===== src/rtl/cache_pkg.sv =====
// Shared cache geometry, refill FSM encoding and line field offset helpers.
package cache_pkg;

    localparam int WORD_SIZE      = 32;
    localparam int INDEX_BITS     = 5;
    localparam int BLOCK_OFFSET   = 6;
    localparam int TAG_BITS       = 32 - INDEX_BITS - BLOCK_OFFSET;
    localparam int STATUS_BITS    = 1;
    localparam int WORDS_PER_LINE = (2 ** BLOCK_OFFSET) / 4;
    localparam int LINE_LENGTH    = TAG_BITS + WORDS_PER_LINE * WORD_SIZE + STATUS_BITS;

    typedef enum logic [1:0] {
        ST_IDLE  = 2'd0,
        ST_FETCH = 2'd1,
        ST_WRITE = 2'd2
    } refill_state_t;

    function automatic int line_tag_lsb(input int line_length, input int tag_bits);
        return line_length - tag_bits;
    endfunction

    function automatic int line_word_lsb(input int k, input int status_bits, input int word_size);
        return status_bits + k * word_size;
    endfunction

endpackage


===== src/rtl/cache_refill_if.sv =====
// Memory read port of the refill engine: one outstanding word request at a time.
interface cache_refill_if #(
    parameter int WORD_SIZE = cache_pkg::WORD_SIZE
) ();
    logic                 mem_rd_req;
    logic [31:0]          mem_addr;
    logic                 mem_rd_ack;
    logic [WORD_SIZE-1:0] mem_rd_data;

    modport master (
        output mem_rd_req,
        output mem_addr,
        input  mem_rd_ack,
        input  mem_rd_data
    );

    modport slave (
        input  mem_rd_req,
        input  mem_addr,
        output mem_rd_ack,
        output mem_rd_data
    );
endinterface


===== src/rtl/cache_line_buffer.sv =====
// Line assembly register: word-indexed write port that also inserts the tag and sets valid.
module cache_line_buffer
    import cache_pkg::*;
#(
    parameter int WORD_SIZE      = cache_pkg::WORD_SIZE,
    parameter int TAG_BITS       = cache_pkg::TAG_BITS,
    parameter int STATUS_BITS    = cache_pkg::STATUS_BITS,
    parameter int WORDS_PER_LINE = cache_pkg::WORDS_PER_LINE,
    parameter int LINE_LENGTH    = cache_pkg::LINE_LENGTH,
    parameter int PTR_W          = $clog2(WORDS_PER_LINE)
) (
    input  logic                   clk,
    input  logic                   rst,
    input  logic                   wr_en,
    input  logic [PTR_W-1:0]       wr_idx,
    input  logic [WORD_SIZE-1:0]   wr_data,
    input  logic [TAG_BITS-1:0]    tag,
    output logic [LINE_LENGTH-1:0] line
);

    logic [LINE_LENGTH-1:0] line_r;

    // Each captured word also refreshes tag and valid, so the old line survives until the first write.
    always_ff @(posedge clk) begin
        if (rst) begin
            line_r <= {LINE_LENGTH{1'b0}};
        end else if (wr_en) begin
            line_r[line_tag_lsb(LINE_LENGTH, TAG_BITS) +: TAG_BITS]                   <= tag;
            line_r[line_word_lsb(int'(wr_idx), STATUS_BITS, WORD_SIZE) +: WORD_SIZE] <= wr_data;
            line_r[0]                                                                 <= 1'b1;
        end else begin
            line_r <= line_r;
        end
    end

    assign line = line_r;

endmodule


===== src/rtl/cache_refill.sv =====
// Miss-side refill engine: fetches one cache line word by word and writes it as a whole line.
// Optional CACHE_REFILL_CRITICAL_WORD_FIRST_EN starts fetching at the missed word and wraps.
module cache_refill
    import cache_pkg::*;
#(
    parameter int WORD_SIZE      = cache_pkg::WORD_SIZE,
    parameter int INDEX_BITS     = cache_pkg::INDEX_BITS,
    parameter int BLOCK_OFFSET   = cache_pkg::BLOCK_OFFSET,
    parameter int TAG_BITS       = 32 - INDEX_BITS - BLOCK_OFFSET,
    parameter int STATUS_BITS    = cache_pkg::STATUS_BITS,
    parameter int WORDS_PER_LINE = (2 ** BLOCK_OFFSET) / 4,
    parameter int LINE_LENGTH    = TAG_BITS + WORDS_PER_LINE * WORD_SIZE + STATUS_BITS
) (
    input  logic                   clk,
    input  logic                   rst,
    input  logic                   miss_req,
    input  logic [31:0]            miss_addr,
    output logic                   busy,
    cache_refill_if.master         mem_bus,
    output logic                   line_wr,
    output logic [LINE_LENGTH-1:0] line_out,
    output logic                   crit_valid,
    output logic [WORD_SIZE-1:0]   crit_word,
    output logic                   done
);

    localparam int PTR_W = BLOCK_OFFSET - 2;

    refill_state_t         state_r, state_s;
    logic [TAG_BITS-1:0]   tag_r;
    logic [INDEX_BITS-1:0] index_r;
    logic [PTR_W-1:0]      crit_off_r, word_ptr_r, count_r;
    logic [PTR_W-1:0]      start_ptr_s, ptr_inc_s;
    logic                  capture_s, last_s;
    logic                  busy_r, mem_rd_req_r, line_wr_r, done_r, crit_valid_r;
    logic [31:0]           mem_addr_r;
    logic [WORD_SIZE-1:0]  crit_word_r;
    logic                  unused_s;

`ifdef CACHE_REFILL_CRITICAL_WORD_FIRST_EN
    assign start_ptr_s = miss_addr[BLOCK_OFFSET-1:2];
`else
    assign start_ptr_s = {PTR_W{1'b0}};
`endif

    assign ptr_inc_s = word_ptr_r + {{(PTR_W-1){1'b0}}, 1'b1};
    assign capture_s = (state_r == ST_FETCH) && mem_bus.mem_rd_ack;
    // The counter, not word_ptr, decides completion because word_ptr may start mid-line.
    assign last_s    = capture_s && (count_r == PTR_W'(WORDS_PER_LINE - 1));
    assign unused_s  = ^miss_addr[1:0];

    // State register.
    always_ff @(posedge clk) begin
        if (rst) begin
            state_r <= ST_IDLE;
        end else begin
            state_r <= state_s;
        end
    end

    // Next-state logic.
    always_comb begin
        state_s = state_r;
        case (state_r)
            ST_IDLE: begin
                if (miss_req) state_s = ST_FETCH;
                else          state_s = ST_IDLE;
            end
            ST_FETCH: begin
                if (last_s) state_s = ST_WRITE;
                else        state_s = ST_FETCH;
            end
            ST_WRITE: state_s = ST_IDLE;
            default:  state_s = ST_IDLE;
        endcase
    end

    // Request latch, word sequencing and registered handshake/strobe outputs.
    always_ff @(posedge clk) begin
        if (rst) begin
            tag_r        <= {TAG_BITS{1'b0}};
            index_r      <= {INDEX_BITS{1'b0}};
            crit_off_r   <= {PTR_W{1'b0}};
            word_ptr_r   <= {PTR_W{1'b0}};
            count_r      <= {PTR_W{1'b0}};
            busy_r       <= 1'b0;
            mem_rd_req_r <= 1'b0;
            mem_addr_r   <= 32'h0000_0000;
            line_wr_r    <= 1'b0;
            done_r       <= 1'b0;
            crit_valid_r <= 1'b0;
            crit_word_r  <= {WORD_SIZE{1'b0}};
        end else begin
            line_wr_r    <= 1'b0;
            done_r       <= 1'b0;
            crit_valid_r <= 1'b0;
            case (state_r)
                ST_IDLE: begin
                    if (miss_req) begin
                        tag_r        <= miss_addr[31 -: TAG_BITS];
                        index_r      <= miss_addr[BLOCK_OFFSET +: INDEX_BITS];
                        crit_off_r   <= miss_addr[BLOCK_OFFSET-1:2];
                        word_ptr_r   <= start_ptr_s;
                        count_r      <= {PTR_W{1'b0}};
                        busy_r       <= 1'b1;
                        mem_rd_req_r <= 1'b1;
                        mem_addr_r   <= {miss_addr[31:BLOCK_OFFSET], start_ptr_s, 2'b00};
                    end else begin
                        busy_r       <= 1'b0;
                        mem_rd_req_r <= 1'b0;
                    end
                end
                ST_FETCH: begin
                    if (capture_s) begin
                        word_ptr_r <= ptr_inc_s;
                        count_r    <= count_r + {{(PTR_W-1){1'b0}}, 1'b1};
                        mem_addr_r <= {tag_r, index_r, ptr_inc_s, 2'b00};
                        if (word_ptr_r == crit_off_r) begin
                            crit_valid_r <= 1'b1;
                            crit_word_r  <= mem_bus.mem_rd_data;
                        end else begin
                            crit_word_r  <= crit_word_r;
                        end
                        if (last_s) begin
                            mem_rd_req_r <= 1'b0;
                            line_wr_r    <= 1'b1;
                            done_r       <= 1'b1;
                        end else begin
                            mem_rd_req_r <= 1'b1;
                        end
                    end else begin
                        mem_rd_req_r <= 1'b1;
                    end
                end
                ST_WRITE: begin
                    busy_r       <= 1'b0;
                    mem_rd_req_r <= 1'b0;
                end
                default: begin
                    busy_r       <= 1'b0;
                    mem_rd_req_r <= 1'b0;
                end
            endcase
        end
    end

    cache_line_buffer #(
        .WORD_SIZE      (WORD_SIZE),
        .TAG_BITS       (TAG_BITS),
        .STATUS_BITS    (STATUS_BITS),
        .WORDS_PER_LINE (WORDS_PER_LINE),
        .LINE_LENGTH    (LINE_LENGTH),
        .PTR_W          (PTR_W)
    ) u_line_buffer (
        .clk     (clk),
        .rst     (rst),
        .wr_en   (capture_s),
        .wr_idx  (word_ptr_r),
        .wr_data (mem_bus.mem_rd_data),
        .tag     (tag_r),
        .line    (line_out)
    );

    assign busy               = busy_r;
    assign mem_bus.mem_rd_req = mem_rd_req_r;
    assign mem_bus.mem_addr   = mem_addr_r;
    assign line_wr            = line_wr_r;
    assign done               = done_r;
    assign crit_valid         = crit_valid_r;
    assign crit_word          = crit_word_r;

endmodule

===== src/flat_wrapper.sv =====
// flat-port wrapper written by rule: the top's interface ports become plain ports
module cache_refill_flat import cache_pkg::*;
#(
    parameter int WORD_SIZE      = cache_pkg::WORD_SIZE,
    parameter int INDEX_BITS     = cache_pkg::INDEX_BITS,
    parameter int BLOCK_OFFSET   = cache_pkg::BLOCK_OFFSET,
    parameter int TAG_BITS       = 32 - INDEX_BITS - BLOCK_OFFSET,
    parameter int STATUS_BITS    = cache_pkg::STATUS_BITS,
    parameter int WORDS_PER_LINE = (2 ** BLOCK_OFFSET) / 4,
    parameter int LINE_LENGTH    = TAG_BITS + WORDS_PER_LINE * WORD_SIZE + STATUS_BITS
)
  (clk, rst, miss_req, miss_addr, busy, line_wr, line_out, crit_valid, crit_word, done, mem_bus_mem_rd_req, mem_bus_mem_addr, mem_bus_mem_rd_ack, mem_bus_mem_rd_data);
  cache_refill_if #(.WORD_SIZE(WORD_SIZE)) mem_bus_i ();
  input  logic clk;
  input  logic rst;
  input  logic miss_req;
  input  logic [31:0] miss_addr;
  output logic busy;
  output logic line_wr;
  output logic [LINE_LENGTH-1:0] line_out;
  output logic crit_valid;
  output logic [WORD_SIZE-1:0] crit_word;
  output logic done;
  output wire logic [$bits(mem_bus_i.mem_rd_req)-1:0] mem_bus_mem_rd_req;
  output wire logic [$bits(mem_bus_i.mem_addr)-1:0] mem_bus_mem_addr;
  input wire logic [$bits(mem_bus_i.mem_rd_ack)-1:0] mem_bus_mem_rd_ack;
  input wire logic [$bits(mem_bus_i.mem_rd_data)-1:0] mem_bus_mem_rd_data;
  assign mem_bus_mem_rd_req = mem_bus_i.mem_rd_req;
  assign mem_bus_mem_addr = mem_bus_i.mem_addr;
  assign mem_bus_i.mem_rd_ack = mem_bus_mem_rd_ack;
  assign mem_bus_i.mem_rd_data = mem_bus_mem_rd_data;
  cache_refill #(.WORD_SIZE(WORD_SIZE), .INDEX_BITS(INDEX_BITS), .BLOCK_OFFSET(BLOCK_OFFSET), .TAG_BITS(TAG_BITS), .STATUS_BITS(STATUS_BITS), .WORDS_PER_LINE(WORDS_PER_LINE), .LINE_LENGTH(LINE_LENGTH)) u_core (.clk(clk), .rst(rst), .miss_req(miss_req), .miss_addr(miss_addr), .busy(busy), .mem_bus(mem_bus_i), .line_wr(line_wr), .line_out(line_out), .crit_valid(crit_valid), .crit_word(crit_word), .done(done));
endmodule

===== config.mk =====
export PLATFORM = asap7
export DESIGN_NAME = cache_refill_flat
export DESIGN_NICKNAME = d
export VERILOG_FILES = /design/src/rtl/cache_pkg.sv /design/src/rtl/cache_refill_if.sv /design/src/rtl/cache_line_buffer.sv /design/src/rtl/cache_refill.sv /design/src/flat_wrapper.sv
export SDC_FILE = /design/constraint.sdc
export NUM_CORES = 1
export LEC_CHECK = 0
export BUFFER_PORTS_ARGS = -buffer_cell BUFx4_ASAP7_75t_R
export CAP_MARGIN = 10
export CORE_MARGIN = 1
export CORE_UTILIZATION = 33
export CORNER = BC
export CTS_BUF_LIST = BUFx8_ASAP7_75t_R BUFx16f_ASAP7_75t_R
export DETAILED_ROUTE_END_ITERATION = 8
export GPL_TIMING_DRIVEN = 0
export PLACE_DENSITY = 0.51
export SETUP_SLACK_MARGIN = 50.0
export SYNTH_ARGS = -nofsm -noshare
export SYNTH_HDL_FRONTEND = slang
export SYNTH_HIERARCHICAL = 1
export SYNTH_MINIMUM_KEEP_SIZE = 0
export SYNTH_SLANG_ARGS = --single-unit
export TNS_END_PERCENT = 10

===== constraint.sdc =====
# times in ps, capacitances in fF
create_clock -name clk -period 410 [get_ports clk]
set_input_delay 20.5 -clock clk [delete_from_list [all_inputs] [get_ports clk]]
set_output_delay 20.5 -clock clk [all_outputs]
set_load 2 [all_outputs]

==> reports/summary.txt, run 1 <==
Startpoint Class -> flip-flop
Area grow syn2layout -> 27.3%
Comb pwr share -> 10.1%
Flop pwr share -> 51.7%
Die X -> 36.4 um
I/O pin cnt -> 671
Max VDD drop -> 3.87 mV
Seq/Total Area, Yosys -> 47.4%
WP data required -> 477 ps
Num Clock Sinks -> 635
Via count -> 29900
Number of inserted diodes -> 0
Ys flop type -> DFFHQNx1
Min-Delay Path Class -> in -> reg
Switching share of power -> 24.9%
Buf/Inv on CP -> 8
LEAKAGE -> 346 nW
RSZ-0062 raised after global routing -> false
# setup viols final -> 0
Die footprint -> 0.00133 mm2
Top cell type's share of synthesized area -> 47.4%
Yosys top cell by area -> DFFHQNx1
Most frequent CP cell -> BUFx6f
Hold Path Sink -> u_core/u_line_buffer/line[66]
Min Tclk post-route -> 310 ps
Gr busiest metal -> M2
Final worst-path cycle share -> 75.5%
Kind of critical path -> reg -> reg
Die Span Y -> 36.4 um
Grt M3 use -> 22.4%
Max clock buf depth -> 3
Crit path arrival time -> 377 ps
First-pass GRT wire length -> 18.3 mm
DR vias/cell -> 7.12
Worst path cell trace -> BUFx6f > INVx3 > OR3x1 > BUFx6f > INVx5 > BUFx6f > BUFx6f > BUFx4f > AND4x1 > BUFx3 > OR3x1 > OAI21x1
First-pass iteration count of the detailed router -> 4
Root Driver -> BUFx8
Initial DRC count -> 567
Skew final -> 6.64 ps
Yosys reg bits -> 635
Worst hold stages -> 5
Slew @ Worst Pin -> 72.3 ps
Place WS -> 100 ps
CP Max Fanout -> 10
Drt wl/cell -> 3.17 um
Mean Syn Cell Area -> 0.133 um2
Reg2Reg Setup Slack -> 100 ps
Port Buffers -> 665
Status -> completed
Cell Area, Synth -> 391 um2
Count of different cell masters after synthesis -> 39
Vias in the first global route -> 26700
Min-delay src -> mem_bus_mem_rd_data[1]
Pin count of the biggest net entering global routing -> 26
Post-DRT Antenna Nets -> 0
M2 Track Usage GR -> 27.9%
Setup tns final -> 0 ps
Max_slew headroom -> 77.4%
WL final -> 13.3 mm
Final WS setup -> 100 ps
Power density over cell area -> 9330 mW/mm2
Fill cells -> 6089
Switch Pwr -> 0.00115 W
Crit. End Element -> flip-flop
Worst path top cell family by delay -> buffers and inverters
Worst r2r src -> u_core/state_r[1]
RD Place Congestion -> 0.570
Endpoints failing hold -> 0
Clock latency on the worst-skew pair -> 73 ps
CTS Buf Count -> 36
GR Overflow Total -> 0
Max stage delay on crit path -> 48 ps
Warnings, synthesis -> 34
Reg clk slew, reported paths -> 16 ps
Fmax -> 3230 MHz
RR Endpoint -> u_core/u_line_buffer/line[346]
Post-DP HPWL -> 9.99 mm
Std cell rows -> 127
TritonCTS clock tree -> built
Register area -> 185 um2
Synth top area cells -> DFFHQNx1 47%, OAI21x1 16%, OR3x1 11%, INVx1 7.0%, OA211x2 2.4%
WHS -> 6.77 ps
CP max-delay cell -> AND4x1
Commonest non-fill, non-tap cells in the layout -> 665 x BUFx4, 635 x DFFHQNx1, 629 x INVx1, 522 x OAI21x1, 501 x OR3x1
Clock Power Share -> 38.2%
Starting density of the core -> 33.2%
Core footprint -> 0.00118 mm2
GRT Util Overall -> 11.7%
R2R cell count -> 12
Async set-reset flop share out of synthesis -> 0%
Final Net Count -> 3925
H-tree level count -> 2
Detailed-route DRC error count -> 0
Fraction of layout cells with a size suffix above 1 -> 36.2%
GR M4 Demand/Resource -> 4.77%
Multi-input gate area in the final layout -> 147 um2
Count of pins over their slew limit -> 0
Max_cap viols -> 0
Commonest non-fill, non-tap cell in the layout -> BUFx4
Mapped Cells -> 2941
Post-layout utilization of the core -> 42.2%
Internal -> 0.00349 W
==> worst reg2reg max path, stage by stage (launching register included) <==
cell and delay [ps]:
DFFHQNx1 39, BUFx6f 18, INVx3 10, OR3x1 23, BUFx6f 18, INVx5 15, BUFx6f 24, BUFx6f 21
BUFx4f 25, AND4x1 50, BUFx3 33, OR3x1 19, OAI21x1 8
==> registers in the layout (all words and copies together) (netlist names) <==
| register | cells |
|---|---|
| u_core/busy | 1 |
| u_core/count_r | 4 |
| u_core/crit_off_r | 4 |
| u_core/crit_valid | 1 |
| u_core/crit_word | 32 |
| u_core/done | 1 |
| u_core/index_r | 5 |
| u_core/mem_bus.mem_addr | 27 |
| u_core/mem_bus.mem_rd_req | 1 |
| u_core/state_r | 1 |
| u_core/tag_r | 21 |
| u_core/u_line_buffer/line | 534 |
| u_core/word_ptr_r | 3 |
==> layer usage <==
layer,up-vias,routed length (um),share of wire (%)
M1,11200,-,-
M2,16500,5530,42
M3,1806,6050,45
M4,383,1330,10
M5,8,380,2.9
M6,0,26,0.20
M7,-,0,0
==> per-stage QoR <==
step	instances	power [W]	area, um2
final	4199	0.00464	498
after global routing	4199	0.00474	498
after CTS	4199	0.00467	498
after detailed placement	3925	0.00291	468
after global placement	3925	0.00291	468
after floorplan	2942	0.00276	391
==> cells by family (layout without fill, tap and decap cells) <==
family | count (synthesis) | after routing | share of synthesized area (%)
buf+inv | 898 | 1837 | 14.9
simple gates | 728 | 728 | 17.7
other cells | 1 | 2 | 0.0112
flops | 635 | 635 | 47.4
xor+xnor | 4 | 4 | 0.164
compound gates | 675 | 675 | 19.8
==> cell type report <==
class / count / share of cell area [%]
buffer: 265 / 6.09
clock buffer: 46 / 2.61
clock inverter: 16 / 0.211
inverter: 633 / 5.64
multi-input combinational: 1407 / 29.6
sequential: 635 / 37.2
tap: 318 / 1.86
tie: 2 / 0.0176
timing repair buffer: 877 / 16.7
==> synth_stat cells (2+ instances only) <==
cell type / count
OR3x2: 20
AND2x2: 8
AND5x2: 11
OAI21x1: 522
OR4x1: 28
BUFx4f: 55
NAND2x2: 35
AOI21x1: 2
OA211x2: 79
BUFx6f: 38
OA21x2: 33
DFFHQNx1: 635
BUFx12f: 27
AO21x1: 35
INVx1: 625
INVx3: 3
OR5x1: 7
OR3x1: 501
BUFx3: 46
NOR2x1: 50
NAND2x1: 51
AND4x1: 6
XNOR2x2: 4
BUFx2: 99
AND3x1: 5
AND5x1: 2
INVx5: 2
==> worst max-delay path by stage <==
stage	start	endpoint	slack, ps	cells past startpoint
after CTS	u_core/state_r[1]	u_core/u_line_buffer/line[336]	101	12
after global placement	u_core/state_r[1]	u_core/u_line_buffer/line[333]	101	12
after global routing	u_core/state_r[1]	u_core/u_line_buffer/line[346]	84	12
final	u_core/state_r[1]	u_core/u_line_buffer/line[346]	100	12
after floorplan	u_core/state_r[1]	u_core/u_line_buffer/line[411]	155	13
after detailed placement	u_core/state_r[1]	u_core/u_line_buffer/line[336]	100	12
==> power groups by stage <==
stage	registers, W	clock network [W]	logic, W
6_report	0.00240	0.00177	0.000470
4_1_cts	0.00240	0.00179	0.000473
5_1_grt	0.00240	0.00185	0.000489
3_3_place_gp	0.00248	0	0.000428
3_5_place_dp	0.00248	0	0.000427
2_1_floorplan	0.00248	0	0.000286
==> timing repair <==
item                       4_1_cts  5_1_grt
setup buffers                    0        0
hold buffers                   212        0
hold endpoints to repair       286        0
setup endpoints to repair        0        0
gates resized for setup          0        0
(Power assumes the default switching activity.)
==> inputs of run 2 (changes only) <==
Settings changed: PLACE_DENSITY 0.51 to 0.53.
Clock period 410 ps to 270 ps, I/O delays scaled along.
==> reports/summary.txt, run 2 (same netlist as run 1, synthesis figures left out) <==
Status -> completed (unchanged)
Setup tns final -> 0 ps (unchanged)
Power density over cell area -> 13800 mW/mm2 (was 9330 mW/mm2)
Min-Delay Path Class -> in -> reg (unchanged)
Commonest non-fill, non-tap cell in the layout -> BUFx4 (unchanged)
Crit. End Element -> flip-flop (unchanged)
Pin count of the biggest net entering global routing -> 25 (was 26)
RD Place Congestion -> 0.563 (was 0.570)
Kind of critical path -> reg -> reg (unchanged)
M2 wire length -> 5.36 mm (was 5.53 mm)
WL final -> 13.3 mm (about the same)
Final WS setup -> 14.6 ps (was 100 ps)
First-pass iteration count of the detailed router -> 4 (unchanged)
Vias in the first global route -> 27200 (was 26700)
Detailed-route DRC error count -> 0 (unchanged)
Max stage delay on crit path -> 40 ps (was 48 ps)
H-tree level count -> 2 (unchanged)
Endpoints failing hold -> 0 (unchanged)
Worst r2r src -> u_core/state_r[1] (unchanged)
Std cell rows -> 127 (unchanged)
DR vias/cell -> 7.09 (was 7.12)
Max clock buf depth -> 3 (unchanged)
Num Clock Sinks -> 635 (unchanged)
Via count -> 30500 (was 29900)
Internal -> 0.00526 W (was 0.00349 W)
Switching share of power -> 25.3% (was 24.9%)
I/O pin cnt -> 671 (unchanged)
Clock Power Share -> 37.6% (was 38.2%)
Number of inserted diodes -> 0 (unchanged)
CP max-delay cell -> DFFHQNx1 (was AND4x1)
CP Max Fanout -> 10 (unchanged)
GRT Util Overall -> 11.6% (was 11.7%)
LEAKAGE -> 362 nW (was 346 nW)
Commonest non-fill, non-tap cells in the layout -> 666 x BUFx4, 635 x DFFHQNx1, 631 x INVx1, 522 x OAI21x1, 501 x OR3x1 (was 665 x BUFx4, 635 x DFFHQNx1, 629 x INVx1, 522 x OAI21x1, 501 x OR3x1)
# setup viols final -> 0 (unchanged)
Initial DRC count -> 639 (was 567)
WP data required -> 338 ps (was 477 ps)
Max_slew headroom -> 78.3% (was 77.4%)
M3 WL -> 6.11 mm (was 6.05 mm)
Post-DRT Antenna Nets -> 0 (unchanged)
Final Net Count -> 4030 (was 3925)
Die X -> 36.4 um (unchanged)
Clock latency on the worst-skew pair -> 76 ps (was 73 ps)
Max VDD drop -> 6.06 mV (was 3.87 mV)
GR Overflow Total -> 0 (unchanged)
RR Endpoint -> u_core/u_line_buffer/line[365] (was u_core/u_line_buffer/line[346])
TritonCTS clock tree -> built (unchanged)
CTS Buf Count -> 36 (unchanged)
Startpoint Class -> flip-flop (unchanged)
Port Buffers -> 665 (unchanged)
Hold Path Sink -> u_core/mem_bus.mem_addr[10] (was u_core/u_line_buffer/line[66])
Die Span Y -> 36.4 um (unchanged)
Final worst-path cycle share -> 94.6% (was 75.5%)
Switch Pwr -> 0.00178 W (was 0.00115 W)
Max reg flops -> 534 (unchanged)
Crit path arrival time -> 324 ps (was 377 ps)
First-pass GRT wire length -> 18.2 mm (was 18.3 mm)
Fmax -> 3920 MHz (was 3230 MHz)
Starting density of the core -> 33.2% (unchanged)
Most frequent CP cell -> BUFx6f (unchanged)
R2R cell count -> 13 (was 12)
Area grow syn2layout -> 30.3% (was 27.3%)
WHS -> 7.44 ps (was 6.77 ps)
Reg clk slew, reported paths -> 16 ps (about the same)
Die footprint -> 0.00133 mm2 (unchanged)
Skew final -> 8.99 ps (was 6.64 ps)
Flop pwr share -> 51.8% (was 51.7%)
Place WS -> -32.4 ps (was 100 ps)
Max_cap viols -> 0 (unchanged)
M4 WL post-DR -> 1.45 mm (was 1.33 mm)
Root Driver -> BUFx8 (unchanged)
Reg2Reg Setup Slack -> 15 ps (was 100 ps)
Worst hold stages -> 7 (was 5)
Core footprint -> 0.00118 mm2 (unchanged)
RSZ-0062 raised after global routing -> true (was false)
Fraction of layout cells with a size suffix above 1 -> 37.9% (was 36.2%)
Comb pwr share -> 10.6% (was 10.1%)
Worst path cell trace -> BUFx6f > INVx5 > OR3x1 > BUFx6f > INVx8 > BUFx12f > BUFx12f > BUFx6f > AND5x2 > BUFx6f > BUFx4f > OR3x1 > OAI21x1 (was BUFx6f > INVx3 > OR3x1 > BUFx6f > INVx5 > BUFx6f > BUFx6f > BUFx4f > AND4x1 > BUFx3 > OR3x1 > OAI21x1)
Min Tclk post-route -> 255 ps (was 310 ps)
Slew @ Worst Pin -> 69.5 ps (was 72.3 ps)
Count of pins over their slew limit -> 0 (unchanged)
Post-DP HPWL -> 9.87 mm (was 9.99 mm)
Drt wl/cell -> 3.09 um (was 3.17 um)
Min-delay src -> miss_addr[10] (was mem_bus_mem_rd_data[1])
[run 2: worst max-delay path, delay by kind of cell, from the launching register on]
family,cells,cell delay (ps)
AO/OA/AOI/OAI,1,8
buffers and inverters,9,119
flip-flops,1,40
AND/OR/NAND/NOR,3,66
[run 2: how the worst max path moves through the flow]
stage	start	end	slack, ps	depth (start not counted)
6_report	u_core/state_r[1]	u_core/u_line_buffer/line[365]	15	13
5_1_grt	u_core/state_r[1]	u_core/u_line_buffer/line[408]	10	13
4_1_cts	u_core/state_r[1]	u_core/u_line_buffer/line[408]	20	13
3_5_place_dp	u_core/state_r[1]	u_core/u_line_buffer/line[325]	-32	12
3_3_place_gp	u_core/state_r[1]	u_core/u_line_buffer/line[326]	-31	12
2_1_floorplan	u_core/state_r[1]	u_core/u_line_buffer/line[411]	21	13
[run 2: stage by stage]
stage / total power (W) / utilization (%) / std cells / cell area [um2]
2_1_floorplan: 0.00420 / - / 2942 / 391
3_3_place_gp: 0.00441 / 39.8 / 3925 / 468
3_5_place_dp: 0.00441 / 39.8 / 3925 / 468
4_1_cts: 0.00707 / 43.0 / 4286 / 506
5_1_grt: 0.00719 / 43.3 / 4304 / 509
6_report: 0.00704 / 43.3 / 4304 / 509
[run 2: final cells by class]
class                   count  area (um2)
clock inverters            20        1.75
tie cells                   2      0.0875
well taps                 318        9.27
repair buffers            982        92.5
multi-input cells        1407         147
flip-flops and latches    635         185
inverters                 633        28.2
fillers                  6061         668
plain buffers             265        32.9
clock buffers              42        12.2
[run 2: what timing repair did]
item / in CTS / in global routing
endpoints found under the setup margin: 533 / 538
pin swaps: 6 / 6
gates resized for setup: 46 / 42
hold endpoints to repair: 409 / 0
cloned: 6 / 7
hold buffers: 275 / 0
setup buffers: 18 / 11
[run 2: layer usage]
layer | part of all wire (%) | global-route usage (%)
M3 | 46 | 22.4
M2 | 40 | 27.0
M7 | 0 | 0
M6 | 0 | 0
M4 | 11 | 5.06
M5 | 2.8 | 1.99
[run 2: power groups by stage]
| stage | Clock, W | Combinational, W | Sequential (W) |
|---|---|---|---|
| after global routing | 0.00277 | 0.000779 | 0.00364 |
| after CTS | 0.00267 | 0.000749 | 0.00365 |
| after floorplan | 0 | 0.000436 | 0.00376 |
| after global placement | 0 | 0.000647 | 0.00376 |
| final | 0.00265 | 0.000748 | 0.00364 |
| after detailed placement | 0 | 0.000646 | 0.00376 |
==> inputs of run 3 (changes only) <==
Settings changed: PLACE_DENSITY 0.53 to 0.51.
Clock period 270 ps to 300 ps, I/O delays scaled along.
==> reports/summary.txt, run 3 (same netlist as run 1, synthesis figures left out) <==
Place WS -> -4.25 ps (was -32.4 ps)
Max reg flops -> 534 (unchanged)
DR vias/cell -> 7.10 (was 7.09)
Drt wl/cell -> 3.16 um (was 3.09 um)
Clock latency on the worst-skew pair -> 75 ps (was 76 ps)
Detailed-route DRC error count -> 0 (unchanged)
Max stage delay on crit path -> 41 ps (was 40 ps)
Non-Filler Cell Area, Final -> 506 um2 (was 509 um2)
Post-DP HPWL -> 10.0 mm (was 9.87 mm)
Core footprint -> 0.00118 mm2 (unchanged)
Die Span Y -> 36.4 um (unchanged)
CP max-delay cell -> DFFHQNx1 (unchanged)
Startpoint Class -> flip-flop (unchanged)
CTS Buf Count -> 36 (unchanged)
GR Overflow Total -> 0 (unchanged)
H-tree level count -> 2 (unchanged)
CP endpoint -> u_core/u_line_buffer/line[390] (was u_core/u_line_buffer/line[365])
Final worst-path cycle share -> 87.3% (was 94.6%)
Reg clk slew, reported paths -> 20 ps (was 16 ps)
Max_cap viols -> 0 (unchanged)
Worst r2r src -> u_core/state_r[1] (unchanged)
Placed inst area -> 468 um2 (about the same)
Crit path arrival time -> 319 ps (was 324 ps)
Fmax -> 3820 MHz (was 3920 MHz)
Post-layout utilization of the core -> 43.0% (was 43.3%)
R2R cell count -> 13 (unchanged)
Fraction of layout cells with a size suffix above 1 -> 37.5% (was 37.9%)
RR Endpoint -> u_core/u_line_buffer/line[390] (was u_core/u_line_buffer/line[365])
WP data required -> 357 ps (was 338 ps)
Reg2Reg Setup Slack -> 38 ps (was 15 ps)
TritonCTS clock tree -> built (unchanged)
Max_slew headroom -> 78.4% (was 78.3%)
Via count -> 30400 (was 30500)
# setup viols final -> 0 (unchanged)
# placed instances -> 3925 (unchanged)
Num Clock Sinks -> 635 (unchanged)
Max clock buf depth -> 3 (unchanged)
Max VDD drop -> 5.71 mV (was 6.06 mV)
Final WS setup -> 38.0 ps (was 14.6 ps)
Commonest non-fill, non-tap cell in the layout -> BUFx4 (unchanged)
Number of inserted diodes -> 0 (unchanged)
Pin count of the biggest net entering global routing -> 25 (unchanged)
Crit. End Element -> flip-flop (unchanged)
CP Max Fanout -> 10 (unchanged)
Worst hold stages -> 5 (was 7)
Port Buffers -> 665 (unchanged)
Commonest non-fill, non-tap cells in the layout -> 667 x BUFx4, 635 x DFFHQNx1, 629 x INVx1, 522 x OAI21x1, 501 x OR3x1 (was 666 x BUFx4, 635 x DFFHQNx1, 631 x INVx1, 522 x OAI21x1, 501 x OR3x1)
Vias in the first global route -> 27100 (was 27200)
Area grow syn2layout -> 29.4% (was 30.3%)
Root Driver -> BUFx8 (unchanged)
Die X -> 36.4 um (unchanged)
Status -> completed (unchanged)
Starting density of the core -> 33.2% (unchanged)
Power Total -> 0.00631 W (was 0.00704 W)
First-pass GRT wire length -> 18.5 mm (was 18.2 mm)
Die footprint -> 0.00133 mm2 (unchanged)
Power density over cell area -> 12500 mW/mm2 (was 13800 mW/mm2)
Crit. Startpoint -> u_core/state_r[1] (unchanged)
Std cell rows -> 127 (unchanged)
LEAKAGE -> 359 nW (was 362 nW)
Min-Delay Path Class -> in -> reg (unchanged)
Final Net Count -> 4001 (was 4030)
Slew @ Worst Pin -> 69.2 ps (was 69.5 ps)
RSZ-0062 raised after global routing -> true (unchanged)
WL final -> 13.5 mm (was 13.3 mm)
Most frequent CP cell -> BUFx12f (was BUFx6f)
Min Tclk post-route -> 262 ps (was 255 ps)
RD Place Congestion -> 0.572 (was 0.563)
Post-DRT Antenna Nets -> 0 (unchanged)
Skew final -> 9.05 ps (was 8.99 ps)
Endpoints failing hold -> 0 (unchanged)
GRT Util Overall -> 11.8% (was 11.6%)
I/O pin cnt -> 671 (unchanged)
Kind of critical path -> reg -> reg (unchanged)
First-pass iteration count of the detailed router -> 5 (was 4)
Final Non-Filler Cells -> 4273 (was 4304)
Count of pins over their slew limit -> 0 (unchanged)
Worst path cell trace -> BUFx6f > INVx5 > OR3x1 > BUFx6f > INVx8 > BUFx12f > BUFx12f > INVx6 > BUFx12f > OR5x1 > BUFx6f > BUFx12f > OAI21x1 (was BUFx6f > INVx5 > OR3x1 > BUFx6f > INVx8 > BUFx12f > BUFx12f > BUFx6f > AND5x2 > BUFx6f > BUFx4f > OR3x1 > OAI21x1)
Initial DRC count -> 518 (was 639)
[run 3: changes by cell type in the layout (fill, tap and decap cells not counted), sizes merged]
| cell | delta |
|---|---|
| BUF | -29 |
| CKINVDC | -1 |
| INV | -1 |
[run 3: cell type report]
cell class / count / area (um2)
Multi-Input combinational cell: 1407 / 147
Clock buffer: 42 / 12.3
Inverter: 633 / 28.2
Sequential cell: 635 / 185
Buffer: 265 / 32.2
Clock inverter: 18 / 1.20
Tie cell: 2 / 0.0875
Tap cell: 318 / 9.27
Fill cell: 6125 / 672
Timing Repair Buffer: 953 / 90.2
[run 3: worst min-delay path by stage]
stage | endpoint | slack (ps) | from
after global routing | u_core/tag_r[20] | 4 | miss_addr[31]
after floorplan | u_core/crit_off_r[0] | 26 | miss_addr[2]
after detailed placement | u_core/u_line_buffer/line[475] | 43 | u_core/u_line_buffer/line[475]
after global placement | u_core/u_line_buffer/line[261] | 43 | u_core/u_line_buffer/line[261]
final | u_core/tag_r[20] | 8 | miss_addr[31]
after CTS | u_core/tag_r[2] | 0.4 | miss_addr[13]
[run 3: through the flow]
step	setup TNS (ps)	hold slack, ps
2_1_floorplan	0	26.1
3_3_place_gp	-33.8	42.6
3_5_place_dp	-70.7	42.6
4_1_cts	0	0.374
5_1_grt	0	3.95
6_report	0	7.86
[run 3: metal layers]
metal	track usage (%)	wire length, um	vias up
M1	-	-	11300
M2	27.6	5490	16800
M3	23.0	6260	1780
M4	4.85	1320	386
M5	2.05	421	2
M6	0	0	0
M7	0	0	-
[run 3: repair_timing]
item | 4_1_cts | 5_1_grt
pin swaps | 3 | 11
endpoints found under the setup margin | 525 | 453
hold buffers | 247 | 0
resized for setup | 38 | 30
gates cloned | 4 | 8
setup buffers | 11 | 18
endpoints found under the hold margin | 300 | 0
[run 3: where the power goes]
group	internal, W	switching [W]	total [W]
logic	0.000293	0.000371	0.000664
clock network	0.00118	0.00119	0.00237
registers	0.00325	0.0000266	0.00328
total	0.00473	0.00159	0.00631
[run 3: critical path: cells and delay by family, from the launching register on]
kind                   cells  cell delay (ps)
AOI/OAI and AO/OA          1               10
buffers and inverters     10              125
DFF                        1               41
and+or+nand+nor            2               48
